## src/rtl/uart_rx_fifo.sv

```systemverilog
// Receive-side FWFT byte FIFO between the UART receiver and the bus; reports level/overflow.
// Optional idle-timeout flag enabled by defining UART_RX_FIFO_TIMEOUT_EN.
module uart_rx_fifo #(
  parameter int unsigned DEPTH          = 16,
  parameter int unsigned ALMOST_FULL    = 12,
  parameter int unsigned TIMEOUT_CYCLES = 800
) (
  input  logic                     i_clk,
  input  logic                     i_rst_n,
  input  logic [7:0]               i_wr_data,
  input  logic                     i_wr_valid,
  output logic [7:0]               o_rd_data,
  output logic                     o_rd_valid,
  input  logic                     i_rd_ready,
  output logic [$clog2(DEPTH):0]   o_count,
  output logic                     o_empty,
  output logic                     o_full,
  output logic                     o_almost_full,
  output logic                     o_overflow,
  input  logic                     i_clr_overflow,
  output logic                     o_timeout
);

  localparam int unsigned PW = $clog2(DEPTH) + 1;
  localparam int unsigned AW = PW - 1;

  if ((DEPTH < 2) || ((DEPTH & (DEPTH - 1)) != 0)) begin : g_bad_depth
    $error("uart_rx_fifo: DEPTH must be a power of 2 and at least 2");
  end
  if ((ALMOST_FULL < 1) || (ALMOST_FULL > DEPTH)) begin : g_bad_almost_full
    $error("uart_rx_fifo: ALMOST_FULL must be in 1..DEPTH");
  end
  if (TIMEOUT_CYCLES < 1) begin : g_bad_timeout
    $error("uart_rx_fifo: TIMEOUT_CYCLES must be at least 1");
  end

  logic [7:0]    r_mem [DEPTH];
  logic [PW-1:0] r_wr_ptr;
  logic [PW-1:0] r_rd_ptr;
  logic [PW-1:0] r_count;
  logic [PW-1:0] w_count_d;
  logic          r_rd_valid;
  logic          r_empty;
  logic          r_full;
  logic          r_almost_full;
  logic          r_overflow;
  logic          w_pop;
  logic          w_wr_en;
  logic          w_drop;

  assign w_pop   = r_rd_valid & i_rd_ready;
  // A pop in the same cycle frees the slot, so a full FIFO can still accept.
  assign w_wr_en = i_wr_valid & (~r_full | w_pop);
  assign w_drop  = i_wr_valid & r_full & ~w_pop;

  always_comb begin
    w_count_d = r_count;
    case ({w_wr_en, w_pop})
      2'b10:   w_count_d = r_count + PW'(1);
      2'b01:   w_count_d = r_count - PW'(1);
      default: w_count_d = r_count;
    endcase
  end

  always_ff @(posedge i_clk or negedge i_rst_n) begin
    if (!i_rst_n) begin
      r_wr_ptr      <= '0;
      r_rd_ptr      <= '0;
      r_count       <= '0;
      r_rd_valid    <= 1'b0;
      r_empty       <= 1'b1;
      r_full        <= 1'b0;
      r_almost_full <= 1'b0;
      r_overflow    <= 1'b0;
    end else begin
      if (w_wr_en) r_wr_ptr <= r_wr_ptr + PW'(1);
      if (w_pop)   r_rd_ptr <= r_rd_ptr + PW'(1);
      r_count       <= w_count_d;
      r_rd_valid    <= (w_count_d != '0);
      r_empty       <= (w_count_d == '0);
      r_full        <= (w_count_d == PW'(DEPTH));
      r_almost_full <= (w_count_d >= PW'(ALMOST_FULL));
      // Set has priority over clear.
      r_overflow    <= w_drop | (r_overflow & ~i_clr_overflow);
    end
  end

  always_ff @(posedge i_clk) begin
    if (w_wr_en) r_mem[r_wr_ptr[AW-1:0]] <= i_wr_data;
  end

  // Gate stale memory so the byte output reads zero while empty.
  assign o_rd_data     = r_rd_valid ? r_mem[r_rd_ptr[AW-1:0]] : 8'h00;
  assign o_rd_valid    = r_rd_valid;
  assign o_count       = r_count;
  assign o_empty       = r_empty;
  assign o_full        = r_full;
  assign o_almost_full = r_almost_full;
  assign o_overflow    = r_overflow;

`ifdef UART_RX_FIFO_TIMEOUT_EN
  localparam int unsigned IW = $clog2(TIMEOUT_CYCLES + 1);

  logic [IW-1:0] r_idle;
  logic [IW-1:0] w_idle_d;
  logic          r_timeout;
  logic          w_timeout_d;

  // Any FIFO activity or an empty FIFO restarts the idle count.
  always_comb begin
    w_idle_d = r_idle;
    if (w_wr_en || w_pop || (w_count_d == '0)) begin
      w_idle_d = '0;
    end else if (r_idle != IW'(TIMEOUT_CYCLES)) begin
      w_idle_d = r_idle + IW'(1);
    end
    w_timeout_d = (w_idle_d == IW'(TIMEOUT_CYCLES)) && (w_count_d != '0);
  end

  always_ff @(posedge i_clk or negedge i_rst_n) begin
    if (!i_rst_n) begin
      r_idle    <= '0;
      r_timeout <= 1'b0;
    end else begin
      r_idle    <= w_idle_d;
      r_timeout <= w_timeout_d;
    end
  end

  assign o_timeout = r_timeout;
`else
  assign o_timeout = 1'b0;
`endif

endmodule

```

## config.mk

```make
export PLATFORM = ihp-sg13g2
export DESIGN_NAME = uart_rx_fifo
export DESIGN_NICKNAME = d
export VERILOG_FILES = /design/src/rtl/uart_rx_fifo.sv
export SDC_FILE = /design/constraint.sdc
export NUM_CORES = 1
export LEC_CHECK = 0
export ABC_AREA = 1
export ABC_CLOCK_PERIOD_IN_PS = 1500
export BUFFER_PORTS_ARGS = -buffer_cell sg13g2_buf_2
export CAP_MARGIN = 40
export CORE_MARGIN = 20
export CORE_UTILIZATION = 43
export CTS_BUF_LIST = sg13g2_buf_16
export CTS_CLUSTER_SIZE = 7
export DETAILED_ROUTE_END_ITERATION = 8
export PLACE_DENSITY = 0.63
export SLEW_MARGIN = 20
export SYNTH_ARGS = -nofsm -noshare
export SYNTH_HDL_FRONTEND = slang
export SYNTH_SLANG_ARGS = --single-unit
```

## constraint.sdc

```tcl
create_clock -name i_clk -period 1.5 [get_ports i_clk]
set_input_delay 0.15 -clock i_clk [delete_from_list [all_inputs] [get_ports i_clk]]
set_output_delay 0.15 -clock i_clk [all_outputs]
set_load 0.01 [all_outputs]
```

==> results.md, run 1 <==
* Fill cells at 1487
* Final setup violating endpoints at 0
* Post-Place Cells at 975
* Worst min path class: in2reg
* Distinct cell type count of the synthesized netlist at 23
* Util after Layout at 59.04%
* Area growth syn-to-layout at 32.56%
* Wirelength, routed at 25.67 mm
* GRT Residual Overflow at 0
* I/O Pins at 32
* CTS tree: built
* CP peak stage delay at 230 ps
* Number of global-route vias before repair at 5840
* Clock period minus worst slack at 1486 ps
* Total clock sinks at 146
* Most common cell after layout, fill and taps aside: nand2_1
* Ant. Diodes at 0
* Part of the power in registers at 42.6%
* FF+latch count, synth at 146
* Final HPWL from detailed placement at 18.91 mm
* Metal3 WL at 11.62 mm
* Nets at 1052
* Die X at 211.8 microns
* Maximum buffer depth of the clock tree at 3
* Port Buffer Count at 30
* Switching share of power at 25.53%
* Remaining antenna violation count after routing at 0
* Failing checks: max-fanout violations
* Tap Cells at 0
* Critical path fanouts, max at 8
* Max-slew violations at 0
* Outcome: finished, violations left
* Cell internal pwr at 14.73 mW
* Via-to-Cell Ratio at 5.507
* Power per cell area at 1175 mW/mm^2
* RSZ-0062 raised after global routing: yes
* Mapped cell area at 0.01269 sq mm
* Switching power at 5.049 mW
* TritonCTS buffer count at 49
* Max-fanout violation count at 1
* Starting DRT DRC Count at 246
* Via count at 5788
* Die Height at 211.8 microns
* Final Hold Viols at 0
* Slowest stage cell, crit path: dfrbpq_2
* Worst Tran Pin Value at 295.7 ps
* Setup crit start kind: register
* Final period util at 99.08%
* Pleak at 861.3 nW
* Setup Skew at 8.055 ps
* Clk slew on worst S/H paths at 20 ps
* Core box area at 0.02850 sq mm
* First-pass GRT wire length at 38.97 mm
* RePlAce Congestion at 0.4681
* Maximum capacitance violations at 0
* CP most frequent cell: nand3_1
* H-tree depth at 5
* Initial Utilization at 44.54%
* Clk pwr share at 32.4%
* Placed Area at 0.01408 sq mm
* Layout cell share with drive strength beyond 1 at 14.65%
* Worst Setup Slack, final at 13.86 ps
* Initial antenna violation count at 0
* Comb pwr share at 25.0%
* Fmax at 672.9 MHz
* Crit path required time at 1350 ps
* DP Worst Slack at 112.7 ps
* Largest net degree at the start of global routing at 17
* Sequential-to-total area share from yosys stat at 56.35%
* Worst vdd ir at 35.32 mV
* Most frequent cells in the layout: nand2_1 (174), dfrbpq_1 (143), o21ai_1 (132)
* Die area at 0.04487 sq mm
* Metal4 WL post-DR at 814 microns
* Mean area per synthesized cell at 16.23 sq um
* Worst-skew pair later-pin latency at 290 ps
* Yosys warns at 1
* Worst setup EP type: primary output
* WS Path Type: reg2out
* Worst relative slew slack at 88.21%
* Drt drc at 0
* Rows at 44
* Setup_tns at 0 ps
* Fin cells at 1051
* Post-route cell area at 0.01683 sq mm
* Metal2 WL at 13.24 mm
* Drt wl/cell at 24.42 microns
* CTS Root Cell: buf_16
* Crit path cell chain: inv_2 > buf_8 > buf_8 > nand2b_1 > nand3_1 > nand3_1 > nand3_1 > a21oi_2 > buf_2
* WP data arrival at 1340 ps
* Detailed-router iteration count before antenna repair at 4
* Tot GR Track Use at 7.713%
* Mapped Cells at 782
## registers in the layout (all words and copies together) (netlist names)
register	flops
r_wr_ptr	4
r_rd_ptr	4
o_rd_valid	1
o_empty	1
r_mem	128
o_overflow	1
o_almost_full	1
o_full	1
o_count	5
## area by class of cell
cell class	instances	area, sq um	area share, %
flip-flops and latches	146	7158	42.54
multi-input cells	556	4906	29.16
clock buffers	49	2223	13.21
repair buffers	126	1334	7.925
tie cells	129	936.2	5.564
inverters	31	194.1	1.154
clock inverters	14	76.20	0.4529
## metal layers
metal | share of wire [%] | GRT usage (%)
Metal5 | 0 | 0
Metal4 | 3.2 | 0.2171
Metal2 | 52 | 18.37
Metal3 | 45 | 12.88
## cells in the mapped netlist
cell type	instances	share of area, %
inv_2	3	0.17
inv_4	1	0.086
nand2_2	21	1.8
nand3_1	88	6.3
nor2b_1	4	0.29
a22oi_1	15	1.3
nand2_1	175	10
buf_4	16	1.8
dfrbpq_1	146	56
nor2_1	10	0.57
tiehi	1	0.057
xnor2_1	10	1.1
buf_8	1	0.19
nor3_2	4	0.51
nand2b_1	66	4.7
nor2_2	2	0.17
inv_1	27	1.2
buf_2	1	0.071
buf_1	29	1.7
a21oi_2	2	0.23
a21oi_1	27	1.9
tielo	1	0.057
o21ai_1	132	9.4
## worst max-delay path: cells and delay by family, from the launching register on
family / cells / cell delay [ps]
DFF: 1 / 230
buffers and inverters: 4 / 330
and+or+nand+nor: 4 / 380
AOI/OAI and AO/OA: 1 / 100
## cells by family (layout without fill, tap and decap cells)
kind of cell	Yosys count	in the layout	synth area share (%)
AOI/OAI and AO/OA	176	176	12.87
DFF	146	146	56.35
buffers and inverters	78	220	5.160
and+or+nand+nor	370	370	24.36
other	2	129	0.1144
xor gates and xnor gates	10	10	1.144
## path summary, 6_finish.rpt
check	startpoint	endpoint	slack (ps)	depth (start not counted)
max	r_rd_ptr[0]	o_rd_data[6]	10	9
min	i_wr_valid	o_overflow	50	3
max reg2reg	o_rd_valid	r_mem[4][6]	170	7
min reg2reg	r_mem[5][7]	r_mem[5][7]	280	2
max in group asynchronous	i_rst_n	r_rd_ptr[3]	1130	2
min in group asynchronous	i_rst_n	o_count[1]	60	1
## through the flow
stage | power (mW) | hold slack, ps
2_1_floorplan | 11.21 | 223.8
3_3_place_gp | 12.69 | 275.2
4_1_cts | 19.50 | 19.85
5_1_grt | 20.72 | 25.53
6_report | 19.78 | 46.35
3_5_place_dp | 12.78 | 278.8
## power groups by stage
stage / clock (mW) / combinational [mW] / sequential, mW
final: 6.41 / 4.95 / 8.42
after floorplan: 0 / 3.04 / 8.17
after CTS: 6.46 / 4.62 / 8.42
after global routing: 6.64 / 5.51 / 8.57
after detailed placement: 0 / 4.35 / 8.43
after global placement: 0 / 4.27 / 8.42
## what timing repair did
item,CTS,global route
hold buffers,1,0
hold endpoints to repair,1,0
pin swaps,10,13
endpoints found under the setup margin,8,8
gates resized for setup,37,18
setup buffers,3,9
Note: power is estimated with default switching activity, not from simulation.
==> run 2: changes to the inputs <==
--- a/config.mk
+++ b/config.mk
@@ -5,16 +5,17 @@
 export SDC_FILE = /design/constraint.sdc
 export NUM_CORES = 1
 export LEC_CHECK = 0
-export ABC_AREA = 1
 export ABC_CLOCK_PERIOD_IN_PS = 1500
 export BUFFER_PORTS_ARGS = -buffer_cell sg13g2_buf_2
 export CAP_MARGIN = 40
+export CORE_ASPECT_RATIO = 0.9
 export CORE_MARGIN = 20
 export CORE_UTILIZATION = 43
 export CTS_BUF_LIST = sg13g2_buf_16
 export CTS_CLUSTER_SIZE = 7
 export DETAILED_ROUTE_END_ITERATION = 8
 export PLACE_DENSITY = 0.63
+export SKIP_CTS_REPAIR_TIMING = 1
 export SLEW_MARGIN = 20
 export SYNTH_ARGS = -nofsm -noshare
 export SYNTH_HDL_FRONTEND = slang
==> run 2 against run 1 <==
The flow still finishes with violations (max-fanout violations). Non-clock buffer count decreased by 37. Setup slack improved by 32 ps. Utilization decreased by 1.9 points. Register-to-register slack improved by 90 ps. Synthesized cell count decreased by 35%. Wire length decreased by 15%. Area after synthesis decreased by 1.4%. Highest routed layer unchanged. Cell area decreased by 3.2%. Worst hold slack improved by 9.9 ps. Largest cell class unchanged. Clock power about the same.
==> results.md, run 2 <==
* Placed Area at 0.01369 sq mm
* CTS tree: built
* Maximum buffer depth of the clock tree at 3
* Metal2 WL at 11.52 mm
* Mapped cell area at 0.01252 sq mm
* Clk slew on worst S/H paths at 20 ps
* H-tree depth at 5
* Crit path cell chain: buf_4 > mux4_1 > a22oi_1 > o21ai_1 > buf_2
* Dominant cells by area after synthesis: dfrbpq_1 (57%), mux2_1 (21%), mux4_1 (7.3%)
* Final setup violating endpoints at 0
* Setup_tns at 0 ps
* Part of the power in registers at 43.1%
* Distinct cell type count of the synthesized netlist at 32
* Pleak at 907.8 nW
* Worst relative slew slack at 86.73%
* Detailed-router iteration count before antenna repair at 4
* Cell internal pwr at 15.31 mW
* Worst setup EP type: primary output
* Metal2 Track Usage GR at 15.66%
* Max-slew violations at 0
* Post-synthesis compound-gate area fraction at 2.852%
* Largest net degree at the start of global routing at 17
* Most frequent cells in the layout: mux2_1 (147), dfrbpq_1 (144), tiehi (128)
* Port Buffer Count at 30
* Number of global-route vias before repair at 4733
* Ant. Diodes at 0
* CTS Root Cell: buf_16
* Wirelength, routed at 21.82 mm
* Failing checks: max-fanout violations
* WP data arrival at 1300 ps
* Die X at 219.9 microns
* Yosys warns at 1
* WS Path Type: reg2out
* Max-fanout violation count at 1
* Post-route cell area at 0.01628 sq mm
* Critical path fanouts, max at 7
* Final Hold Viols at 0
* Switching share of power at 22.01%
* Post-synth top area share at 57.13%
* FF+latch count, synth at 146
* Worst Tran Pin Value at 332.7 ps
* Metal4 usage at 0.01967%
* Sequential-to-total area share from yosys stat at 57.13%
* Most used routing layer: Metal2
* RSZ-0062 raised after global routing: yes
* Die Height at 201.9 microns
* Leading area contributor after synthesis: dfrbpq_1
* Clk pwr share at 32.7%
* Worst vdd ir at 9.226 mV
* Metal4 WL post-DR at 138 microns
* Metal3 Use GR at 11.45%
* Remaining antenna violation count after routing at 0
* Crit path required time at 1350 ps
* Ys flop type: dfrbpq_1
* Final period util at 96.97%
* Area growth syn-to-layout at 30.06%
* Number of flip-flops under the largest register name at 128
* Layout cell share with drive strength beyond 1 at 18.80%
* Initial Utilization at 43.93%
* Initial antenna violation count at 0
* Drt wl/cell at 29.73 microns
* Total clock sinks at 146
* Nets at 735
* Outcome: finished, violations left
* Post-synthesis simple-gate area fraction at 5.638%
* Power per cell area at 1206 mW/mm^2
* Final HPWL from detailed placement at 15.78 mm
* RePlAce Congestion at 0.4957
* Post-synthesis mux area share at 28.61%
* Setup Skew at 7.987 ps
* CP peak stage delay at 260 ps
* Tot GR Track Use at 6.680%
* I/O Pins at 32
* Maximum capacitance violations at 0
* Largest family of logic cells by synthesized area: multiplexers
* GRT Residual Overflow at 0
* Fmax at 687.5 MHz
* Most instantiated cells after synthesis: mux2_1 (147), dfrbpq_1 (146), buf_1 (29)
* Setup crit start kind: register
* Util after Layout at 57.13%
* Tap Cells at 0
* Post-synthesis xor/xnor area fraction at 1.275%
* First-pass GRT wire length at 33.13 mm
* Slowest stage cell, crit path: mux4_1
* Worst-skew pair later-pin latency at 290 ps
* Most common cell after layout, fill and taps aside: mux2_1
* Die area at 0.04438 sq mm
* Switching power at 4.322 mW
* Worst min path class: in2reg
* Rows at 42
* Mapped Cells at 507
* Mean area per synthesized cell at 24.69 sq um
* Via count at 4305
* Starting DRT DRC Count at 172
* Core box area at 0.02850 sq mm
* Clock period minus worst slack at 1455 ps
* Comb pwr share at 24.2%
* Metal3 WL at 10.17 mm
* Most frequent cell after synthesis: mux2_1
* Via-to-Cell Ratio at 5.865
* TritonCTS buffer count at 49
* Drt drc at 0
[run 2: cell count changes in the layout (fill, tap and decap cells not counted), moves of 42 or more]
cell / before / now
mux2_1: 0 / 147
nand3_1: 88 / 7
nand2b_1: 66 / 5
nand2_1: 174 / 11
o21ai_1: 132 / 15
buf_1: 67 / 25
[run 2: metal layers]
| layer | up-vias | part of all wire, % |
|---|---|---|
| Metal1 | 2261 | - |
| Metal2 | 1998 | 53 |
| Metal3 | 46 | 47 |
| Metal5 | - | 0 |
| Metal4 | 0 | 0.63 |
[run 2: cells by family after synthesis]
logic type                after synthesis
xor gates and xnor gates               11
DFF                                   146
and+or+nand+nor                        79
AOI/OAI and AO/OA                      36
other                                   2
muxes                                 171
buffers and inverters                  62
[run 2: worst paths after layout]
| path | from | end | slack (ps) | cells past startpoint |
|---|---|---|---|---|
| worst max-delay path | r_rd_ptr[0] | o_rd_data[2] | 50 | 5 |
| worst min-delay path | i_wr_valid | o_overflow | 60 | 3 |
| worst max register to register | o_rd_valid | r_mem[13][3] | 260 | 6 |
| worst min register to register | o_overflow | o_overflow | 290 | 2 |
| max in group asynchronous | i_rst_n | r_wr_ptr[2] | 1110 | 2 |
| min in group asynchronous | i_rst_n | o_overflow | 100 | 1 |
[run 2: stage by stage]
step | std cells | setup WS [ps] | power [mW] | hold slack [ps]
2_1_floorplan | 634 | 340.3 | 11.55 | 223.8
3_3_place_gp | 668 | 83.83 | 12.79 | 289.7
3_5_place_dp | 668 | 67.52 | 12.90 | 290.4
4_1_cts | 731 | -239.5 | 19.36 | -20.13
5_1_grt | 734 | -52.90 | 20.38 | 47.17
6_report | 734 | 45.39 | 19.63 | 56.25
[run 2: power by group through the flow]
stage,logic [mW],registers (mW),clock network (mW)
final,4.75,8.46,6.42
after global routing,5.12,8.61,6.64
after CTS,4.45,8.46,6.45
after detailed placement,4.41,8.48,0
after global placement,4.37,8.43,0
after floorplan,3.35,8.20,0
[run 2: area by class of cell]
cell class	instances	area, sq um
Tie cell	129	936.2
Clock inverter	14	76.20
Timing Repair Buffer	89	938.0
Sequential cell	146	7156
Inverter	10	54.43
Clock buffer	49	2223
Fill cell	1409	12220
Multi-Input combinational cell	297	4899
[run 2: critical path, delay by kind of cell (launching register included)]
| family | cells | cell delay, ps |
|---|---|---|
| buffers and inverters | 2 | 310 |
| multiplexers | 1 | 260 |
| flip-flops | 1 | 250 |
| AO/OA/AOI/OAI | 2 | 190 |
